This run uses the ASAP7 PDK with modified .lib files. The gates' delay, capacitance and power values were changed, so the results differ from those of the original ASAP7. The other PDK files (.lef, .gds, wire RC) are unchanged.

[src/rtl/fetch_pkg.sv]
// Shared types and constants for the instruction-fetch stage.
// Optional statistics counters are enabled with FETCH_STATS_EN.
package fetch_pkg;

  localparam int unsigned FETCH_WIDTH = 32;
  localparam int unsigned INSTR_BYTES = 4;

  typedef enum logic [1:0] {
    BOOT,
    FETCH,
    FULL
  } fetch_state_e;

  typedef struct packed {
    logic [FETCH_WIDTH-1:0] pc;
    logic [FETCH_WIDTH-1:0] instr;
  } fetch_entry_t;

  function automatic logic [31:0] sat_add32(input logic [31:0] a, input logic [31:0] b);
    logic [32:0] sum;
    sum = {1'b0, a} + {1'b0, b};
    return sum[32] ? '1 : sum[31:0];
  endfunction

endpackage

[src/rtl/fetch_unit_if.sv]
// Instruction-memory and decode-side signals of the fetch stage.
// master = fetch_unit side, slave = memory/decode environment side.
interface fetch_unit_if #(
  parameter int unsigned WIDTH = 32
);
  logic             imem_req;
  logic [WIDTH-1:0] imem_addr;
  logic [WIDTH-1:0] imem_rdata;
  logic             redirect;
  logic [WIDTH-1:0] redirect_pc;
  logic             out_valid;
  logic             out_ready;
  logic [WIDTH-1:0] out_pc;
  logic [WIDTH-1:0] out_instr;

  modport master (
    output imem_req, imem_addr, out_valid, out_pc, out_instr,
    input  imem_rdata, redirect, redirect_pc, out_ready
  );

  modport slave (
    input  imem_req, imem_addr, out_valid, out_pc, out_instr,
    output imem_rdata, redirect, redirect_pc, out_ready
  );
endinterface

[src/rtl/fetch_fifo.sv]
// Prefetch FIFO of {pc, instr} entries with wrap-around pointers.
// Flush takes priority over push and pop in the same cycle.
module fetch_fifo
  import fetch_pkg::*;
#(
  parameter int unsigned DEPTH = 4
) (
  input  logic                   clk,
  input  logic                   rst,
  input  logic                   flush,
  input  logic                   push,
  input  fetch_entry_t           push_data,
  input  logic                   pop,
  output fetch_entry_t           head,
  output logic [$clog2(DEPTH):0] count
);

  localparam int unsigned AW = $clog2(DEPTH);
  localparam int unsigned CW = AW + 1;

  logic [AW-1:0] wr_ptr_q, wr_ptr_d;
  logic [AW-1:0] rd_ptr_q, rd_ptr_d;
  logic [CW-1:0] count_q, count_d;
  fetch_entry_t  mem_q [DEPTH];
  fetch_entry_t  mem_d [DEPTH];

  always_comb begin
    mem_d    = mem_q;
    wr_ptr_d = wr_ptr_q;
    rd_ptr_d = rd_ptr_q;
    count_d  = count_q;
    if (flush) begin
      wr_ptr_d = '0;
      rd_ptr_d = '0;
      count_d  = '0;
    end else begin
      if (push) begin
        mem_d[wr_ptr_q] = push_data;
        wr_ptr_d        = wr_ptr_q + AW'(1);
      end
      if (pop) begin
        rd_ptr_d = rd_ptr_q + AW'(1);
      end
      count_d = count_q + CW'(push) - CW'(pop);
    end
  end

  always_ff @(posedge clk or negedge rst) begin
    if (!rst) begin
      wr_ptr_q <= '0;
      rd_ptr_q <= '0;
      count_q  <= '0;
      for (int unsigned i = 0; i < DEPTH; i++) begin
        mem_q[i] <= '0;
      end
    end else begin
      wr_ptr_q <= wr_ptr_d;
      rd_ptr_q <= rd_ptr_d;
      count_q  <= count_d;
      mem_q    <= mem_d;
    end
  end

  assign head  = mem_q[rd_ptr_q];
  assign count = count_q;

endmodule

[src/rtl/fetch_unit.sv]
// Instruction-fetch stage: owns the PC, reads a 1-cycle instruction memory,
// buffers words in a prefetch FIFO. FETCH_STATS_EN adds push/squash counters.
module fetch_unit
  import fetch_pkg::*;
#(
  parameter int unsigned      WIDTH    = FETCH_WIDTH,
  parameter int unsigned      DEPTH    = 4,
  parameter logic [WIDTH-1:0] RESET_PC = '0
) (
  input logic          clk,
  input logic          rst,
  fetch_unit_if.master bus
`ifdef FETCH_STATS_EN
  ,
  output logic [31:0]  stat_fetched,
  output logic [31:0]  stat_squashed
`endif
);

  localparam int unsigned CW = $clog2(DEPTH) + 1;

  fetch_state_e     state_q, state_d;
  logic [WIDTH-1:0] fetch_pc_q, fetch_pc_d;
  logic [WIDTH-1:0] req_pc_q, req_pc_d;
  logic             inflight_q, inflight_d;
  logic [WIDTH-1:0] target;
  logic             req, push, pop, flush, out_valid;
  logic [CW-1:0]    count, count_nxt;
  fetch_entry_t     push_entry, head;

  fetch_fifo #(.DEPTH(DEPTH)) u_fifo (
    .clk      (clk),
    .rst      (rst),
    .flush    (flush),
    .push     (push),
    .push_data(push_entry),
    .pop      (pop),
    .head     (head),
    .count    (count)
  );

  // In-flight reads reserve a FIFO slot so a response always has room.
  always_comb begin
    target           = bus.redirect_pc & ~WIDTH'(INSTR_BYTES - 1);
    out_valid        = (count != '0);
    req              = (state_q == FETCH) && ((count + CW'(inflight_q)) < CW'(DEPTH)) && !bus.redirect;
    pop              = out_valid && bus.out_ready;
    push             = inflight_q && !bus.redirect;
    flush            = bus.redirect;
    push_entry.pc    = FETCH_WIDTH'(req_pc_q);
    push_entry.instr = FETCH_WIDTH'(bus.imem_rdata);
    fetch_pc_d       = fetch_pc_q;
    if (bus.redirect) begin
      fetch_pc_d = target;
    end else if (req) begin
      fetch_pc_d = fetch_pc_q + WIDTH'(INSTR_BYTES);
    end
    req_pc_d   = req ? fetch_pc_q : req_pc_q;
    inflight_d = req;
    count_nxt  = flush ? '0 : count + CW'(push) - CW'(pop);
    state_d    = state_q;
    if (bus.redirect || state_q == BOOT) begin
      state_d = FETCH;
    end else begin
      state_d = ((count_nxt + CW'(inflight_d)) == CW'(DEPTH)) ? FULL : FETCH;
    end
  end

  always_ff @(posedge clk or negedge rst) begin
    if (!rst) begin
      state_q    <= BOOT;
      fetch_pc_q <= RESET_PC;
      req_pc_q   <= '0;
      inflight_q <= 1'b0;
    end else begin
      state_q    <= state_d;
      fetch_pc_q <= fetch_pc_d;
      req_pc_q   <= req_pc_d;
      inflight_q <= inflight_d;
    end
  end

  assign bus.imem_req  = req;
  assign bus.imem_addr = fetch_pc_q;
  assign bus.out_valid = out_valid;
  assign bus.out_pc    = out_valid ? WIDTH'(head.pc) : '0;
  assign bus.out_instr = out_valid ? WIDTH'(head.instr) : '0;

`ifdef FETCH_STATS_EN
  logic [31:0] fetched_q, fetched_d;
  logic [31:0] squashed_q, squashed_d;

  // A pop coinciding with a redirect is a real consume, not a squash.
  always_comb begin
    fetched_d  = push ? sat_add32(fetched_q, 32'd1) : fetched_q;
    squashed_d = squashed_q;
    if (flush) begin
      squashed_d = sat_add32(squashed_q, 32'(count - CW'(pop)) + 32'(inflight_q));
    end
  end

  always_ff @(posedge clk or negedge rst) begin
    if (!rst) begin
      fetched_q  <= '0;
      squashed_q <= '0;
    end else begin
      fetched_q  <= fetched_d;
      squashed_q <= squashed_d;
    end
  end

  assign stat_fetched  = fetched_q;
  assign stat_squashed = squashed_q;
`endif

endmodule

[src/flat_wrapper.sv]
// flat-port wrapper written by rule: the top's interface ports become plain ports
module fetch_unit_flat import fetch_pkg::*;
#(
  parameter int unsigned      WIDTH    = FETCH_WIDTH,
  parameter int unsigned      DEPTH    = 4,
  parameter logic [WIDTH-1:0] RESET_PC = '0
)
  (clk, rst, bus_imem_req, bus_imem_addr, bus_out_valid, bus_out_pc, bus_out_instr, bus_imem_rdata, bus_redirect, bus_redirect_pc, bus_out_ready);
  fetch_unit_if #(.WIDTH(WIDTH)) bus_i ();
  input logic clk;
  input logic rst;
  output wire logic [$bits(bus_i.imem_req)-1:0] bus_imem_req;
  output wire logic [$bits(bus_i.imem_addr)-1:0] bus_imem_addr;
  output wire logic [$bits(bus_i.out_valid)-1:0] bus_out_valid;
  output wire logic [$bits(bus_i.out_pc)-1:0] bus_out_pc;
  output wire logic [$bits(bus_i.out_instr)-1:0] bus_out_instr;
  input wire logic [$bits(bus_i.imem_rdata)-1:0] bus_imem_rdata;
  input wire logic [$bits(bus_i.redirect)-1:0] bus_redirect;
  input wire logic [$bits(bus_i.redirect_pc)-1:0] bus_redirect_pc;
  input wire logic [$bits(bus_i.out_ready)-1:0] bus_out_ready;
  assign bus_imem_req = bus_i.imem_req;
  assign bus_imem_addr = bus_i.imem_addr;
  assign bus_out_valid = bus_i.out_valid;
  assign bus_out_pc = bus_i.out_pc;
  assign bus_out_instr = bus_i.out_instr;
  assign bus_i.imem_rdata = bus_imem_rdata;
  assign bus_i.redirect = bus_redirect;
  assign bus_i.redirect_pc = bus_redirect_pc;
  assign bus_i.out_ready = bus_out_ready;
  fetch_unit #(.WIDTH(WIDTH), .DEPTH(DEPTH), .RESET_PC(RESET_PC)) u_core (.clk(clk), .rst(rst), .bus(bus_i));
endmodule
[config.mk]
export PLATFORM = asap7
export DESIGN_NAME = fetch_unit_flat
export DESIGN_NICKNAME = d
export VERILOG_FILES = /design/src/rtl/fetch_pkg.sv /design/src/rtl/fetch_unit_if.sv /design/src/rtl/fetch_fifo.sv /design/src/rtl/fetch_unit.sv /design/src/flat_wrapper.sv
export SDC_FILE = /design/constraint.sdc
export NUM_CORES = 1
export LEC_CHECK = 0
export BUFFER_PORTS_ARGS = -buffer_cell BUFx4_ASAP7_75t_R
export CORE_MARGIN = 1
export CORE_UTILIZATION = 54
export CORNER = TC
export DETAILED_ROUTE_END_ITERATION = 10
export PLACE_DENSITY = 0.82
export SYNTH_ARGS = -nofsm -noshare
export SYNTH_HDL_FRONTEND = slang
export SYNTH_SLANG_ARGS = --single-unit
export TC_NLDM_LIB_FILES = /design/modified/asap7sc7p5t_AO_RVT_TT_nldm_211120.lib /design/modified/asap7sc7p5t_INVBUF_RVT_TT_nldm_220122.lib /design/modified/asap7sc7p5t_OA_RVT_TT_nldm_211120.lib /design/modified/asap7sc7p5t_SIMPLE_RVT_TT_nldm_211120.lib /design/modified/asap7sc7p5t_SEQ_RVT_TT_nldm_220123.lib
[constraint.sdc]
# times in ps, capacitances in fF
create_clock -name clk -period 330 [get_ports clk]
set_input_delay 99 -clock clk [delete_from_list [all_inputs] [get_ports clk]]
set_output_delay 99 -clock clk [all_outputs]
set_load 10 [all_outputs]
[asap7_excerpts/config.mk]
# From asap7/config.mk (excerpt)
# The design's config.mk overrides what is set with ?=.
export DONT_USE_CELLS          = *x1p*_ASAP7* *xp*_ASAP7*
export DONT_USE_CELLS          += SDF* ICG*
export MIN_ROUTING_LAYER       ?= M2
export MIN_CLK_ROUTING_LAYER   ?= M4
export MAX_ROUTING_LAYER       ?= M7
[asap7_excerpts/tech.lef]
# From asap7/lef/asap7_tech_1x_201209.lef (excerpt)
LAYER M1
  TYPE ROUTING ;
  DIRECTION VERTICAL ;
  PITCH 0.036 ;
  WIDTH 0.018 ;
END M1
LAYER M2
  TYPE ROUTING ;
  DIRECTION HORIZONTAL ;
  WIDTH 0.018 ;
  PITCH 0.045 0.036 ;
END M2
LAYER M3
  TYPE ROUTING ;
  DIRECTION VERTICAL ;
  PITCH 0.036 ;
  WIDTH 0.018 ;
END M3
LAYER M4
  TYPE ROUTING ;
  DIRECTION HORIZONTAL ;
  PITCH 0.048 ;
  WIDTH 0.024 ;
END M4
LAYER M5
  TYPE ROUTING ;
  DIRECTION VERTICAL ;
  PITCH 0.048 ;
  WIDTH 0.024 ;
END M5
LAYER M6
  TYPE ROUTING ;
  DIRECTION HORIZONTAL ;
  PITCH 0.064 ;
  WIDTH 0.032 ;
END M6
LAYER M7
  TYPE ROUTING ;
  DIRECTION VERTICAL ;
  PITCH 0.064 ;
  WIDTH 0.032 ;
  TYPE ROUTING ;
  DIRECTION VERTICAL ;
END M7
# From asap7/lef/asap7sc7p5t_28_R_1x_220121a.lef (excerpt)
SITE asap7sc7p5t
  CLASS CORE ;
  SIZE 0.054 BY 0.270 ;
END asap7sc7p5t
[asap7_excerpts/setRC.tcl]
# From asap7/setRC.tcl (excerpt)
# Resistance in kohm and capacitance in fF, per um of wire. Final timing uses extracted values instead.
set_layer_rc -layer M2 -resistance 4.62311E-02 -capacitance 1.84542E-01
set_layer_rc -layer M3 -resistance 3.63251E-02 -capacitance 1.53955E-01
set_layer_rc -layer M4 -resistance 2.03083E-02 -capacitance 1.89434E-01
set_layer_rc -layer M5 -resistance 1.93005E-02 -capacitance 1.71593E-01
set_layer_rc -layer M6 -resistance 1.18619E-02 -capacitance 1.76146E-01
set_layer_rc -layer M7 -resistance 1.25311E-02 -capacitance 1.47030E-01
set_wire_rc -signal -resistance 3.23151E-02 -capacitance 1.73323E-01
set_wire_rc -clock -resistance 5.13971E-02 -capacitance 1.44549E-01
[asap7_excerpts/modified/cells.lib]
/* modified .lib (not the original values) */
/* An excerpt, not the whole library; the values are the modified ones that the flow read. It holds,
   for a selection of cell families, the type with the most total area after synthesis (run 1). It
   also covers part of the worst setup path after synthesis (run 1). Some of that path's arcs have
   their delay table, with only the index points near the path's slews and loads. Of an arc's
   conditions, only those that set its delay on the path are kept. Further tables are examples, with
   their first few index points only. All files have the units and conditions of the first. Other
   cells, attributes and tables are omitted. */
/* /design/modified/asap7sc7p5t_AO_RVT_TT_nldm_211120.lib (modified) */
library (asap7sc7p5t_AO_RVT_TT_nldm_211120) {
  delay_model : table_lookup;
  capacitive_load_unit (1,ff);
  leakage_power_unit : "1pW";
  time_unit : "1ps";
  voltage_unit : "1V";
  nom_voltage : 0.7;
  lu_table_template (delay_template_7x7_x1) {
    variable_1 : input_net_transition;
    variable_2 : total_output_net_capacitance;
  }
  cell (AO21x1_ASAP7_75t_R) {
    area : 0.08748;
    leakage_power () {
      value : 215.973;
    }
    pin (Y) {
      direction : output;
      function : "(A1 * A2) + (B)";
    }
    pin (A1) {
      direction : input;
      capacitance : 0.550465;
    }
    pin (A2) {
      direction : input;
      capacitance : 0.56432;
    }
    pin (B) {
      direction : input;
      capacitance : 0.56503;
    }
  }
  cell (AOI21x1_ASAP7_75t_R) {
    area : 0.11664;
    pin (Y) {
      direction : output;
      function : "(!A1 * !B) + (!A2 * !B)";
      timing () {
        related_pin : "A1";
        timing_sense : negative_unate;
        timing_type : combinational;
        cell_rise (delay_template_7x7_x1) {
          index_1 ("10, 20, 40");
          index_2 ("0.36, 0.72, 1.44");
          values ( \
            "5.87717, 6.82167, 8.66487", \
            "7.03843, 8.17544, 10.2237", \
            "8.69513, 10.0859, 12.522" \
          );
        }
      }
    }
    pin (A1) {
      direction : input;
      capacitance : 1.10139;
    }
    pin (A2) {
      direction : input;
      capacitance : 0.953656;
    }
    pin (B) {
      direction : input;
      capacitance : 1.12303;
    }
  }
}
/* /design/modified/asap7sc7p5t_INVBUF_RVT_TT_nldm_220122.lib (modified) */
library (asap7sc7p5t_INVBUF_RVT_TT_nldm_211120) {
  lu_table_template (delay_template_7x7_x1) {
    variable_1 : input_net_transition;
    variable_2 : total_output_net_capacitance;
  }
  cell (BUFx2_ASAP7_75t_R) {
    area : 0.0729;
    leakage_power () {
      value : 334.244;
    }
    pin (Y) {
      direction : output;
      function : "A";
      timing () {
        related_pin : "A";
        timing_sense : positive_unate;
        timing_type : combinational;
        cell_fall (delay_template_7x7_x1) {
          index_1 ("5, 10");
          index_2 ("5.76, 11.52, 23.04");
          values ( \
            "15.5327, 21.146, 32.0703", \
            "16.5231, 22.1367, 33.0811" \
          );
        }
      }
    }
    pin (A) {
      direction : input;
      capacitance : 0.528936;
    }
  }
  cell (INVx1_ASAP7_75t_R) {
    area : 0.04374;
    leakage_power () {
      value : 108.968;
    }
    pin (Y) {
      direction : output;
      function : "!A";
      timing () {
        related_pin : "A";
        timing_sense : negative_unate;
        timing_type : combinational;
        cell_rise (delay_template_7x7_x1) {
          index_1 ("5, 10, 20");
          index_2 ("0.72, 1.44");
          values ( \
            "5.11129, 7.28253", \
            "6.43753, 8.59577", \
            "8.57897, 11.2988" \
          );
        }
      }
    }
    pin (A) {
      direction : input;
      capacitance : 0.489743;
    }
  }
}
/* /design/modified/asap7sc7p5t_OA_RVT_TT_nldm_211120.lib (modified) */
library (asap7sc7p5t_OA_RVT_TT_nldm_211120) {
  lu_table_template (delay_template_7x7_x1) {
    variable_1 : input_net_transition;
    variable_2 : total_output_net_capacitance;
  }
  power_lut_template (power_template_7x7_x1) {
    variable_1 : input_transition_time;
    variable_2 : total_output_net_capacitance;
  }
  cell (OA211x2_ASAP7_75t_R) {
    area : 0.11664;
    leakage_power () {
      value : 210.733;
    }
    pin (Y) {
      direction : output;
      function : "(A1 * B * C) + (A2 * B * C)";
      timing () {
        related_pin : "A1";
        timing_sense : positive_unate;
        timing_type : combinational;
        cell_rise (delay_template_7x7_x1) {
          index_1 ("5, 10");
          index_2 ("1.44, 2.88");
          values ( \
            "22.6628, 26.2695", \
            "23.8766, 27.4878" \
          );
        }
      }
      internal_power () {
        related_pin : "C";
        when : "(!A1 * A2 * B)";
        rise_power (power_template_7x7_x1) {
          index_1 ("5, 10");
          index_2 ("1.44, 2.88");
          values ( \
            "0.266378, 0.275128", \
            "0.263588, 0.272535" \
          );
        }
      }
    }
    pin (A1) {
      direction : input;
      capacitance : 0.375831;
    }
    pin (A2) {
      direction : input;
      capacitance : 0.398019;
    }
    pin (B) {
      direction : input;
      capacitance : 0.303235;
    }
    pin (C) {
      direction : input;
      capacitance : 0.31143;
    }
  }
}
/* /design/modified/asap7sc7p5t_SIMPLE_RVT_TT_nldm_211120.lib (modified) */
library (asap7sc7p5t_SIMPLE_RVT_TT_nldm_211120) {
  lu_table_template (delay_template_7x7_x1) {
    variable_1 : input_net_transition;
    variable_2 : total_output_net_capacitance;
  }
  power_lut_template (power_template_7x7_x1) {
    variable_1 : input_transition_time;
    variable_2 : total_output_net_capacitance;
  }
  cell (AND2x2_ASAP7_75t_R) {
    area : 0.08748;
    leakage_power () {
      value : 239.658;
    }
    pin (Y) {
      direction : output;
      function : "(A * B)";
      timing () {
        related_pin : "A";
        timing_sense : positive_unate;
        timing_type : combinational;
        cell_rise (delay_template_7x7_x1) {
          index_1 ("5, 10, 20");
          index_2 ("1.44, 2.88, 5.76");
          values ( \
            "10.5957, 12.5495, 15.9441", \
            "11.2561, 13.2041, 16.6118", \
            "12.5149, 14.4595, 17.8585" \
          );
        }
      }
    }
    pin (A) {
      direction : input;
      capacitance : 0.531659;
    }
    pin (B) {
      direction : input;
      capacitance : 0.578954;
    }
  }
  cell (FAx1_ASAP7_75t_R) {
    area : 0.20412;
    leakage_power () {
      value : 477.425;
    }
    pin (CON) {
      direction : output;
      function : "(!A * !B) + (!A * !CI) + (!B * !CI)";
      timing () {
        related_pin : "CI";
        timing_sense : negative_unate;
        timing_type : combinational;
        when : "(!A * B)";
        cell_rise (delay_template_7x7_x1) {
          index_1 ("5, 10");
          index_2 ("0.72, 1.44, 2.88");
          values ( \
            "10.7469, 14.1281, 20.7523", \
            "11.6419, 15.009, 21.6387" \
          );
        }
      }
    }
    pin (SN) {
      direction : output;
      function : "(A * B * !CI) + (A * !B * CI) + (!A * B * CI) + (!A * !B * !CI)";
    }
    pin (A) {
      direction : input;
      capacitance : 2.19235;
    }
    pin (B) {
      direction : input;
      capacitance : 2.39605;
    }
    pin (CI) {
      direction : input;
      capacitance : 1.79335;
    }
  }
  cell (NAND2x1_ASAP7_75t_R) {
    area : 0.08748;
    leakage_power () {
      value : 208.929;
    }
    pin (Y) {
      direction : output;
      function : "(!A) + (!B)";
      timing () {
        related_pin : "A";
        timing_sense : negative_unate;
        timing_type : combinational;
        cell_rise (delay_template_7x7_x1) {
          index_1 ("5, 10");
          index_2 ("0.72, 1.44, 2.88");
          values ( \
            "9.75447, 12.5408, 17.9754", \
            "11.3669, 14.2448, 19.6612" \
          );
        }
      }
      internal_power () {
        related_pin : "B";
        rise_power (power_template_7x7_x1) {
          index_1 ("5, 10");
          index_2 ("0.72, 1.44");
          values ( \
            "0.22104, 0.229833", \
            "0.212344, 0.219233" \
          );
        }
      }
    }
    pin (A) {
      direction : input;
      capacitance : 0.910968;
    }
    pin (B) {
      direction : input;
      capacitance : 0.911105;
    }
  }
  cell (NOR2x1_ASAP7_75t_R) {
    area : 0.08748;
    leakage_power () {
      value : 125.556;
    }
    pin (Y) {
      direction : output;
      function : "(!A * !B)";
      timing () {
        related_pin : "B";
        timing_sense : negative_unate;
        timing_type : combinational;
        cell_fall (delay_template_7x7_x1) {
          index_1 ("10, 20");
          index_2 ("0.72, 1.44");
          values ( \
            "9.1515, 11.6571", \
            "11.7989, 14.9824" \
          );
        }
      }
    }
    pin (A) {
      direction : input;
      capacitance : 1.13154;
    }
    pin (B) {
      direction : input;
      capacitance : 1.14941;
    }
  }
  cell (OR2x2_ASAP7_75t_R) {
    area : 0.08748;
    pin (Y) {
      direction : output;
      function : "(A) + (B)";
      timing () {
        related_pin : "B";
        timing_sense : positive_unate;
        timing_type : combinational;
        cell_fall (delay_template_7x7_x1) {
          index_1 ("5, 10");
          index_2 ("1.44, 2.88, 5.76");
          values ( \
            "13.8715, 15.9699, 19.4294", \
            "14.7002, 16.7887, 20.2623" \
          );
        }
      }
    }
    pin (A) {
      direction : input;
      capacitance : 0.50165;
    }
    pin (B) {
      direction : input;
      capacitance : 0.515556;
    }
  }
  cell (OR4x1_ASAP7_75t_R) {
    area : 0.10206;
    leakage_power () {
      value : 250.492;
    }
    pin (Y) {
      direction : output;
      function : "(A) + (B) + (C) + (D)";
      timing () {
        related_pin : "B";
        timing_sense : positive_unate;
        timing_type : combinational;
        cell_fall (delay_template_7x7_x1) {
          index_1 ("5, 10, 20");
          index_2 ("1.44, 2.88");
          values ( \
            "23.4278, 27.4613", \
            "24.0547, 28.0778", \
            "25.3786, 29.4011" \
          );
        }
      }
    }
    pin (A) {
      direction : input;
      capacitance : 0.590213;
    }
    pin (B) {
      direction : input;
      capacitance : 0.546336;
    }
    pin (C) {
      direction : input;
      capacitance : 0.542299;
    }
    pin (D) {
      direction : input;
      capacitance : 0.56156;
    }
  }
  cell (TIEHIx1_ASAP7_75t_R) {
    area : 0.04374;
    leakage_power () {
      value : 1.49062;
    }
    pin (H) {
      direction : output;
      function : "1";
    }
  }
  cell (XNOR2x2_ASAP7_75t_R) {
    area : 0.16038;
    leakage_power () {
      value : 319.325;
    }
    pin (Y) {
      direction : output;
      function : "(A * B) + (!A * !B)";
      timing () {
        related_pin : "B";
        timing_sense : negative_unate;
        timing_type : combinational;
        when : "!A";
        cell_rise (delay_template_7x7_x1) {
          index_1 ("5, 10");
          index_2 ("1.44, 2.88");
          values ( \
            "27.0729, 30.2433", \
            "28.5479, 31.6971" \
          );
        }
      }
    }
    pin (A) {
      direction : input;
      capacitance : 0.758671;
    }
    pin (B) {
      direction : input;
      capacitance : 0.733471;
    }
  }
}
/* /design/modified/asap7sc7p5t_SEQ_RVT_TT_nldm_220123.lib (modified) */
library (asap7sc7p5t_SEQ_RVT_TT_nldm_220123) {
  lu_table_template (delay_template_7x7) {
    variable_1 : input_net_transition;
    variable_2 : total_output_net_capacitance;
  }
  power_lut_template (passive_power_template_7x1) {
    variable_1 : input_transition_time;
  }
  cell (DFFASRHQNx1_ASAP7_75t_R) {
    area : 0.37908;
    leakage_power () {
      value : 591.538;
    }
    pin (QN) {
      direction : output;
      function : "IQN";
      timing () {
        related_pin : "CLK";
        timing_sense : non_unate;
        timing_type : rising_edge;
        cell_rise (delay_template_7x7) {
          index_1 ("5, 10");
          index_2 ("0.72, 1.44, 2.88");
          values ( \
            "45.6445, 50.2606, 57.8514", \
            "47.1795, 51.7941, 59.3901" \
          );
        }
      }
    }
    pin (CLK) {
      direction : input;
      capacitance : 0.361061;
      internal_power () {
        when : "(!D * !RESETN * !SETN * !QN)";
        rise_power (passive_power_template_7x1) {
          index_1 ("5, 10");
          values ( \
            "0.38984, 0.385598" \
          );
        }
      }
    }
    pin (D) {
      direction : input;
      capacitance : 0.43811;
    }
    pin (RESETN) {
      direction : input;
      capacitance : 0.577036;
    }
    pin (SETN) {
      direction : input;
      capacitance : 0.841971;
    }
    ff (IQN,IQNN) {
      clear : "!SETN";
      clocked_on : "CLK";
      next_state : "!D";
      preset : "!RESETN";
    }
  }
}
# results with the modified .lib
# Use of the excerpt's cells after synthesis (run 1)
[synth_cell_usage]
columns = ["cell_type", "n", "area_um2"]
rows = [
  ["DFFASRHQNx1", 318, 120.547],
  ["NAND2x1", 203, 17.758],
  ["OA211x2", 129, 15.047],
  ["AO21x1", 159, 13.909],
  ["AND2x2", 130, 11.372],
  ["BUFx2", 128, 9.331],
  ["AOI21x1", 73, 8.515],
  ["INVx1", 173, 7.567],
  ["NOR2x1", 79, 6.911],
  ["OR4x1", 21, 2.143],
  ["XNOR2x2", 5, 0.802],
  ["OR2x2", 7, 0.612],
  ["FAx1", 1, 0.204],
  ["TIEHIx1", 1, 0.044],
  ["types not in the excerpt (20)", 241, 25.748],
  ["all cells", 1668, 240.512],
]

# Slew, load and delay along the worst setup path after synthesis (run 1)
# No wires, ideal clock.
[synth_launch]
kind = "input -> register"
input_arrival_ps = 99.0
[synth_arcs]
columns = ["cell_type", "pins", "edge_in_out", "input_transition_ps", "fanout", "load_fF", "arc_delay_ps"]
rows = [
  ["BUFx2", "A to Y", "fall to fall", 0.0, 10, 7.49, 16.2],
  ["NOR2x1", "A to Y", "fall to rise", 17.0, 5, 3.16, 22.9],
  ["XNOR2x2", "B to Y", "rise to fall", 32.5, 1, 0.51, 36.8],
  ["OR2x2", "B to Y", "fall to fall", 8.5, 1, 1.79, 15.0],
  ["FAx1", "CI to CON", "fall to rise", 7.8, 1, 0.73, 11.3],
  ["XNOR2x2", "B to Y", "rise to fall", 20.2, 1, 0.65, 34.8],
  ["XNOR2x2", "B to Y", "fall to rise", 9.1, 2, 1.60, 28.6],
  ["NOR2x1", "B to Y", "rise to fall", 13.0, 2, 0.98, 10.9],
  ["OR4x1", "B to Y", "fall to fall", 15.0, 2, 1.64, 25.3],
  ["AOI21x1", "A1 to Y", "fall to rise", 12.5, 1, 0.44, 6.4],
]
[synth_path_end]
arrival_time_ps = 307.3
t_required_ps = 313.4
path_slack_ps = 6.1

# results with the modified .lib
==> qor.yml, run 1 <==
arrival_ps: 249
synthCells: 1668
fmax_ghz: 2.870
clock_sinks: 318
internal_power_w: 0.005209
finalMaxSlewViolations: 0
num_vias: 17250
clk_pin_slew_ps: 8
nets: 2196
switching_share_pct: 33.47
syn_avg_cell_area_um2: 0.1442
multi_input_area_um2: 104.6
p_seq_share_pct: 39.9
synth-compound-area-share_pct: 23.74
max-cap-violations: 0
period_share_pct: 105.6
final_cell_area_um2: 288.2
synthToLayoutAreaGrowth_pct: 19.82
diodes: 0
power_w: 0.007831
regArea_um2: 120.5
first_iter_violations: 463
grt_pass1_vias: 15540
grt_overflow: 0
p_per_area_nw_per_um2: 27170
wl_per_cell_um: 2.286
drive_above_1_share_pct: 34.59
cts_tree: "done"
relSlewSlack_pct: 22.65
clock_path_buffers: 3
portBuffers: 159
rsz0062_at_grt: "true"
dpl_cell_area_um2: 270.2
hp-class: "reg2reg"
viasPerCell: 7.501
core_area_um2: 437.8
synth_comb_area_leader: "compound AO/OA/AOI/OAI gates"
clk-insertion-delay-late_ps: 53
ys_seq_elements: 318
peakVddDrop_uv: 13890
yosysSeqAreaShare_pct: 50.12
netlist_area_um2: 240.5
ys.flop_type: "DFFASRHQNx1"
setup_viol: 11
max_slew.worst_pin.slew_ps: 247.5
worst_setup_path_start_kind: "flop"
gp_congestion: 0.5565
worstSetupPathType: "reg2out"
start_util_pct: 54.93
wirelength_mm: 5.256
firstDrtPassIters: 4
crit_path_max_fanout: 53
p_clk_share_pct: 9.6
required_ps: 231
yosysWarnings: 1
die-area_um2: 533.8
drc_errors: 0
finClkSkew_ps: 3.292
fill_cells: 2109
std_cell_rows: 77
cts_hold_buf: 0
die_y_um: 23.10
numCtsBuffers: 36
ios: 166
status: "finished, violations left"
hpwl_mm: 3.163
synthXorXnorAreaFrac_pct: 0.6850
synth-async-reset-ratio_pct: 100.0
leakage_nw: 436.8
violations: "setup timing"
clockRootBuffer: "BUFx4"
worstSetupEndpointType: "output pin"
grt_first_pass_wirelength_mm: 8.060
fin_ws_ps: -18.49
power_switching_w: 0.002621
ant_nets: 0
grt_max_degree: 95
fp.dieW_um: 23.10
track_usage_pct: 11.53
hold_violations: 0
synth-simple-area-share_pct: 18.17
htree_levels: 2
fin_util_pct: 65.82
comb_power_share_pct: 50.4
synth-adder-area-share_pct: 0.08487
period_needed_ps: 348.5
synth_cell_type_count: 34
cell usage after synthesis (2+ instances only):
library cell	n	share of area (%)
AND2x2	130	4.7
AND3x1	23	0.84
AND4x1	3	0.13
AND5x1	2	0.097
AO21x1	159	5.8
AO221x1	13	0.79
AO222x2	3	0.22
AO22x1	2	0.11
AO32x1	11	0.53
AOI21x1	73	3.5
BUFx2	128	3.9
BUFx3	3	0.11
DFFASRHQNx1	318	50
INVx1	173	3.1
NAND2x1	203	7.4
NOR2x1	79	2.9
NOR3x1	2	0.13
OA211x2	129	6.3
OA21x2	146	6.2
OAI21x1	3	0.15
OR2x2	7	0.25
OR3x1	15	0.55
OR4x1	21	0.89
OR5x1	5	0.24
XNOR2x1	3	0.22
XNOR2x2	5	0.33
XOR2x2	2	0.13
layout make-up:
cell class	instances	area share (%)
tie cells	322	4.887
inverters	174	2.646
well taps	154	1.558
flip-flops and latches	318	41.83
multi-input cells	1043	36.31
clock buffers	51	2.686
repair buffers	232	10.01
clock inverters	5	0.07589
repair_timing:
item,in CTS,in global routing
pin swaps,10,31
gates cloned,2,8
endpoints found under the setup margin,59,60
setup buffers,1,22
hold endpoints to repair,0,0
resized for setup,32,141
layout by cell type (no fill, tap or decap), types with 15 or more instances in the layout:
cell / n
BUFx8: 32
NAND2x2: 35
OA21x2: 146
TIEHIx1: 318
INVx1: 178
OR4x1: 21
BUFx6f: 56
AND3x1: 23
BUFx3: 34
BUFx4f: 19
AO21x1: 159
NOR2x1: 79
OA211x2: 129
AOI21x1: 73
AND2x2: 130
BUFx4: 113
NAND2x1: 169
DFFASRHQNx1: 318
OR3x1: 15
per-layer routing:
metal / share of wire [%] / routed length (um) / vias up / track usage (%)
M6: 0 / 0 / 0 / 0
M4: 14 / 753 / 110 / 3.134
M3: 50 / 2637 / 1436 / 23.62
M7: 0 / 0 / - / 0
M5: 1.9 / 99 / 0 / 1.614
M2: 34 / 1767 / 9558 / 28.14
M1: - / - / 6141 / -
critical path: stages (launching register included):
cell and delay, ps:
DFFASRHQNx1 53, BUFx3 17, BUFx16f 13, NAND2x1 25, OA211x2 25, OA21x2 18
BUFx4 18
final timing paths:
check                      slack, ps  depth (start not counted)                        to                      start
max in group asynchronous        166                          2   u_core.u_fifo.mem_q[85]                        rst
min in group asynchronous         58                          1   u_core.u_fifo.mem_q[58]                        rst
setup reg to reg                  61                          9         u_core.state_q[1]     u_core.u_fifo.count[2]
hold reg to reg                   47                          1  u_core.u_fifo.mem_q[226]   u_core.u_fifo.mem_q[226]
setup / recovery                 -18                          6          bus_out_instr[9]  u_core.u_fifo.rd_ptr_q[0]
hold / removal                    47                          1  u_core.u_fifo.mem_q[226]   u_core.u_fifo.mem_q[226]
cell families (layout without fill, tap and decap cells):
logic type,Yosys count,count (layout)
fa+ha+maj,1,1
simple gates,491,491
flops,318,318
other cells,2,322
buf+inv,305,462
xor+xnor,10,10
compound gates,541,541
state kept, by name (all words and copies together) (netlist names):
name / flops
u_core.u_fifo.rd_ptr_q: 2
u_core.bus.imem_addr: 30
u_core.u_fifo.wr_ptr_q: 2
u_core.state_q: 2
u_core.u_fifo.mem_q: 248
u_core.req_pc_q: 30
u_core.inflight_q: 1
u_core.u_fifo.count: 3
power groups by stage:
stage | registers (W) | logic, W | clock network, W
final | 0.00313 | 0.00395 | 0.000756
after global routing | 0.00315 | 0.00408 | 0.000800
after CTS | 0.00311 | 0.00370 | 0.000760
after detailed placement | 0.00312 | 0.00365 | 0
after global placement | 0.00311 | 0.00362 | 0
after floorplan | 0.00306 | 0.00309 | 0
stage by stage:
step | instances | setup TNS, ps | hold WS, ps | setup WS, ps
final | 2299 | -121.8 | 47.18 | -18.49
after global routing | 2299 | -280.8 | 48.28 | -12.95
after CTS | 2269 | -14.68 | 47.31 | -1.683
after detailed placement | 2210 | 0 | 47.42 | 10.08
after global placement | 2210 | 0 | 47.21 | 12.95
after floorplan | 1988 | 0 | 45.89 | 6.117
Note: power is estimated with default switching activity, not from simulation.
==> run 2: changes to the inputs <==
--- a/config.mk
+++ b/config.mk
@@ -7,10 +7,10 @@
 export LEC_CHECK = 0
 export BUFFER_PORTS_ARGS = -buffer_cell BUFx4_ASAP7_75t_R
 export CORE_MARGIN = 1
-export CORE_UTILIZATION = 54
+export CORE_UTILIZATION = 60
 export CORNER = TC
 export DETAILED_ROUTE_END_ITERATION = 10
-export PLACE_DENSITY = 0.82
+export PLACE_DENSITY = 0.86
 export SYNTH_ARGS = -nofsm -noshare
 export SYNTH_HDL_FRONTEND = slang
 export SYNTH_SLANG_ARGS = --single-unit
==> constraint.sdc (replaced) <==
# times in ps, capacitances in fF
create_clock -name clk -period 370 [get_ports clk]
set_input_delay 111 -clock clk [delete_from_list [all_inputs] [get_ports clk]]
set_output_delay 111 -clock clk [all_outputs]
set_load 10 [all_outputs]
# results with the modified .lib
==> qor.yml, run 2 (same netlist as run 1, synthesis figures left out) <==
required_ps: 259
finClkSkew_ps: 3.753
crit_path_max_fanout: 48
worst_setup_path_start_kind: "flop"
first_iter_violations: 505
wl_per_cell_um: 2.178
r2r_cells: 10
largest_reg_flops: 248
worstSetupPathType: "reg2out"
dpl_cell_area_um2: 269.3
max_slew.worst_pin.slew_ps: 134.7
tns_ps: 0
status: "completed"
portBuffers: 159
clock_sinks: 318
p_per_area_nw_per_um2: 24190
min_from: "u_core.u_fifo.mem_q[125]"
grt_busiest_layer: "M2"
firstDrtPassIters: 4
min_to: "u_core.u_fifo.mem_q[125]"
hpwl_mm: 3.162
relSlewSlack_pct: 57.91
fill_cells: 1953
numCtsBuffers: 36
setup_viol: 0
period_needed_ps: 366.0
cts_hold_buf: 0
gp_congestion: 0.5605
start_util_pct: 61.07
fin_util_pct: 70.95
ant_nets: 0
core_area_um2: 393.8
clockRootBuffer: "BUFx4"
fmax_ghz: 2.732
worstSetupEndpointType: "output pin"
min_path_cells: 1
leakage_nw: 393.0
multi_input_area_um2: 103.8
arrival_ps: 255
fp.dieW_um: 22.02
diodes: 0
clock_path_buffers: 3
grt_overflow: 0
synthToLayoutAreaGrowth_pct: 16.17
m2_usage_pct: 28.92
htree_levels: 2
cts_tree: "done"
wirelength_mm: 4.933
viasPerCell: 7.425
m4_usage_pct: 3.356
power_w: 0.006759
hp-class: "reg2reg"
ios: 166
drive_above_1_share_pct: 32.85
clk-insertion-delay-late_ps: 52
nets: 2162
die_y_um: 22.02
r2r-start: "u_core.u_fifo.count[0]"
num_vias: 16820
peakVddDrop_uv: 7117
clk_pin_slew_ps: 9
layout_common_cells: "DFFASRHQNx1, TIEHIx1, NAND2x1, INVx1, BUFx4"
max-cap-violations: 0
r2r_slack_ps: 82
period_share_pct: 98.92
r2r_end: "u_core.state_q[1]"
final_cell_area_um2: 279.4
std_cell_rows: 73
track_usage_pct: 12.30
regArea_um2: 120.5
grt_first_pass_wirelength_mm: 7.867
grt_pass1_vias: 15460
drc_errors: 0
holdWs_ps: 47.30
finalMaxSlewViolations: 0
top_register: "u_core.u_fifo.mem_q"
grt_max_degree: 91
use_m3_pct: 25.73
die-area_um2: 484.9
hold_violations: 0
## run 2: cell types whose count changed in the layout (fill, tap and decap cells not counted)
cell,change
BUFx8,+2
BUFx10,-3
BUFx5,-3
BUFx3,-6
BUFx4f,-7
BUFx12f,-12
BUFx6f,-49
BUFx4,+49
BUFx16f,-2
NAND2x2,-15
NAND2x1,+15
INVx1,+5
## run 2: critical path: stages, from the launching register on
cell,delay (ps)
DFFASRHQNx1,47
BUFx3,13
BUFx6f,12
BUFx6f,17
NAND2x1,23
OA211x2,25
OA21x2,18
BUFx4,19
## run 2: worst max-delay path by stage
stage / from / to / slack [ps] / cells past startpoint
2_1_floorplan: bus_redirect / u_core.state_q[1] / 34 / 10
3_5_place_dp: bus_redirect / u_core.state_q[1] / 33 / 10
3_3_place_gp: bus_redirect / u_core.state_q[1] / 36 / 10
5_1_grt: u_core.u_fifo.rd_ptr_q[0] / bus_out_instr[19] / -1 / 7
6_report: u_core.u_fifo.rd_ptr_q[0] / bus_out_instr[19] / 4 / 7
4_1_cts: u_core.u_fifo.rd_ptr_q[0] / bus_out_instr[24] / 8 / 6
## run 2: final cells by class
type                       count  area share, %
multi-input combinational   1043          37.14
timing repair buffer         198          7.373
tap                          146          1.524
inverter                     174          2.729
clock inverter                10         0.1565
sequential                   318          43.14
tie                          322          5.041
clock buffer                  54          2.896
## run 2: report_power, final
part / internal (W) / total, W / switching [W]
Combinational: 0.00169 / 0.00328 / 0.00159
Clock: 0.000392 / 0.000695 / 0.000303
Sequential: 0.00241 / 0.00278 / 0.000368
## run 2: metrics by stage
stage	instances	setup WS [ps]
6_report	2265	3.991
3_5_place_dp	2199	32.60
5_1_grt	2265	-1.272
3_3_place_gp	2199	35.54
2_1_floorplan	1988	34.12
4_1_cts	2263	8.468
## run 2: what timing repair did
item	4_1_cts	5_1_grt
setup buffers	0	1
endpoints found under the setup margin	0	20
gates resized for setup	0	26
## run 2: routing by layer
metal / part of all wire, % / routed length (um)
M2: 33 / 1625
M3: 51 / 2502
M4: 14 / 678
M5: 2.6 / 127
M6: 0 / 0
M7: 0 / 0
==> run 3: changes to the inputs <==
--- a/config.mk
+++ b/config.mk
@@ -11,6 +11,7 @@
 export CORNER = TC
 export DETAILED_ROUTE_END_ITERATION = 10
 export PLACE_DENSITY = 0.86
+export RECOVER_POWER = 25
 export SYNTH_ARGS = -nofsm -noshare
 export SYNTH_HDL_FRONTEND = slang
 export SYNTH_SLANG_ARGS = --single-unit
# results with the modified .lib
==> qor.yml, run 3 (same netlist as run 1, synthesis figures left out) <==
status: "completed"
num_vias: 16950
finalMaxSlewViolations: 0
required_ps: 259
comb_power_share_pct: 48.5
fp.dieW_um: 22.02
clockRootBuffer: "BUFx4"
start_util_pct: 61.07
core_area_um2: 393.8
grt_first_pass_wirelength_mm: 7.867
max_slew.worst_pin.slew_ps: 201.8
diodes: 0
drive_above_1_share_pct: 32.85
first_iter_violations: 511
leakage_nw: 392.2
wl_m2_mm: 1.596
min_to: "u_core.u_fifo.mem_q[125]"
peakVddDrop_uv: 7114
power_switching_w: 0.002263
numCtsBuffers: 36
die-area_um2: 484.9
worstPathCellList: "BUFx3, BUFx6f, BUFx6f, NAND2x1, OA211x2, OA21x2, BUFx4"
p_per_area_nw_per_um2: 24200
grt_pass1_vias: 15460
min_path_cells: 1
clk-insertion-delay-late_ps: 52
hpwl_mm: 3.162
ios: 166
std_cell_rows: 73
p_seq_share_pct: 41.2
grt_max_degree: 91
die_y_um: 22.02
relSlewSlack_pct: 36.95
layout_common_cells: "DFFASRHQNx1, TIEHIx1, NAND2x1, INVx1, BUFx4"
top_register: "u_core.u_fifo.mem_q"
portBuffers: 159
cts_tree: "done"
ant_nets: 0
r2r_cells: 10
wirelength_mm: 4.939
finClkSkew_ps: 4.055
cpLargestDelayFamily: "buffers and inverters"
worst_setup_path_start_kind: "flop"
crit_path_max_fanout: 48
cpMostUsedCell: "BUFx6f"
period_needed_ps: 365.3
r2r-start: "u_core.u_fifo.count[0]"
hp-class: "reg2reg"
max-cap-violations: 0
track_usage_pct: 12.30
setup_viol: 0
grt_overflow: 0
routed-wl-m4_um: 713
drc_errors: 0
nets: 2162
gp_congestion: 0.5605
fill_cells: 1954
switching_share_pct: 33.48
clock_path_buffers: 3
place_ws_ps: 32.60
viasPerCell: 7.484
crit_slowest_cell: "DFFASRHQNx1"
clock_sinks: 318
hold_violations: 0
synthToLayoutAreaGrowth_pct: 16.10
clk_pin_slew_ps: 9
max_stage_delay_ps: 47
period_share_pct: 98.74
wl_m3_mm: 2.500
largest_reg_flops: 248
fin_ws_ps: 4.676
p_clk_share_pct: 10.3
arrival_ps: 254
htree_levels: 2
worstSetupPathType: "reg2out"
firstDrtPassIters: 4
worstSetupEndpointType: "output pin"
worst-path-buf-inv: 4
holdWs_ps: 47.30
wl_per_cell_um: 2.181
min_from: "u_core.u_fifo.mem_q[125]"
r2r_slack_ps: 82
fmax_ghz: 2.737
internal_power_w: 0.004495
r2r_end: "u_core.state_q[1]"
==> run 3: metrics by stage <==
step	util, %	power (W)	std cells	instance area [um2]	setup TNS (ps)
after floorplan	-	0.005486	1988	254.5	0
after global placement	68.38	0.005993	2199	269.3	0
after detailed placement	68.38	0.006036	2199	269.3	0
after CTS	70.54	0.006727	2263	277.8	0
after global routing	70.91	0.006937	2265	279.2	-1.272
final	70.91	0.006759	2265	279.2	0
==> run 3: final cells by class <==
class | count | area [um2] | area share [%]
clock buffers | 54 | 8.092 | 2.898
clock inverters | 10 | 0.4374 | 0.1566
inverters | 174 | 7.625 | 2.731
multi-input cells | 1043 | 103.8 | 37.16
flip-flops and latches | 318 | 120.5 | 43.17
well taps | 146 | 4.257 | 1.525
tie cells | 322 | 14.08 | 5.044
repair buffers | 198 | 20.43 | 7.315
==> run 3: metal layers <==
metal	track usage [%]	share of wire (%)	up-vias
M4	3.356	14	136
M2	28.92	32	9371
M5	2.361	2.6	0
M1	-	-	6082
M3	25.73	51	1362
M7	0	0	-
M6	0	0	0
==> run 3: power by group through the flow <==
stage / Combinational [W] / Clock [W] / Sequential (W)
finish: 0.00328 / 0.000694 / 0.00278
global placement: 0.00322 / 0 / 0.00278
global route: 0.00340 / 0.000732 / 0.00281
detailed placement: 0.00325 / 0 / 0.00279
floorplan: 0.00276 / 0 / 0.00273
CTS: 0.00326 / 0.000698 / 0.00277
==> run 3: what timing repair did <==
item / in CTS / in global routing
gates resized for setup: 0 / 26
setup buffers: 0 / 1
endpoints found under the setup margin: 0 / 20
hold buffers: 0 / 0
==> run 3: worst register-to-register path, delay by kind of cell, from the launching register on <==
kind	cells	stage delay, ps
compound gates	2	47
xor+xnor	2	66
fa+ha+maj	1	15
buf+inv	2	24
flops	1	62
simple gates	3	60
==> run 3: worst max-delay path by stage <==
stage	start	endpoint	slack, ps	depth (start not counted)
finish	u_core.u_fifo.rd_ptr_q[0]	bus_out_instr[19]	5	7
global route	u_core.u_fifo.rd_ptr_q[0]	bus_out_instr[19]	-1	7
CTS	u_core.u_fifo.rd_ptr_q[0]	bus_out_instr[24]	8	6
detailed placement	bus_redirect	u_core.state_q[1]	33	10
global placement	bus_redirect	u_core.state_q[1]	36	10
floorplan	bus_redirect	u_core.state_q[1]	34	10
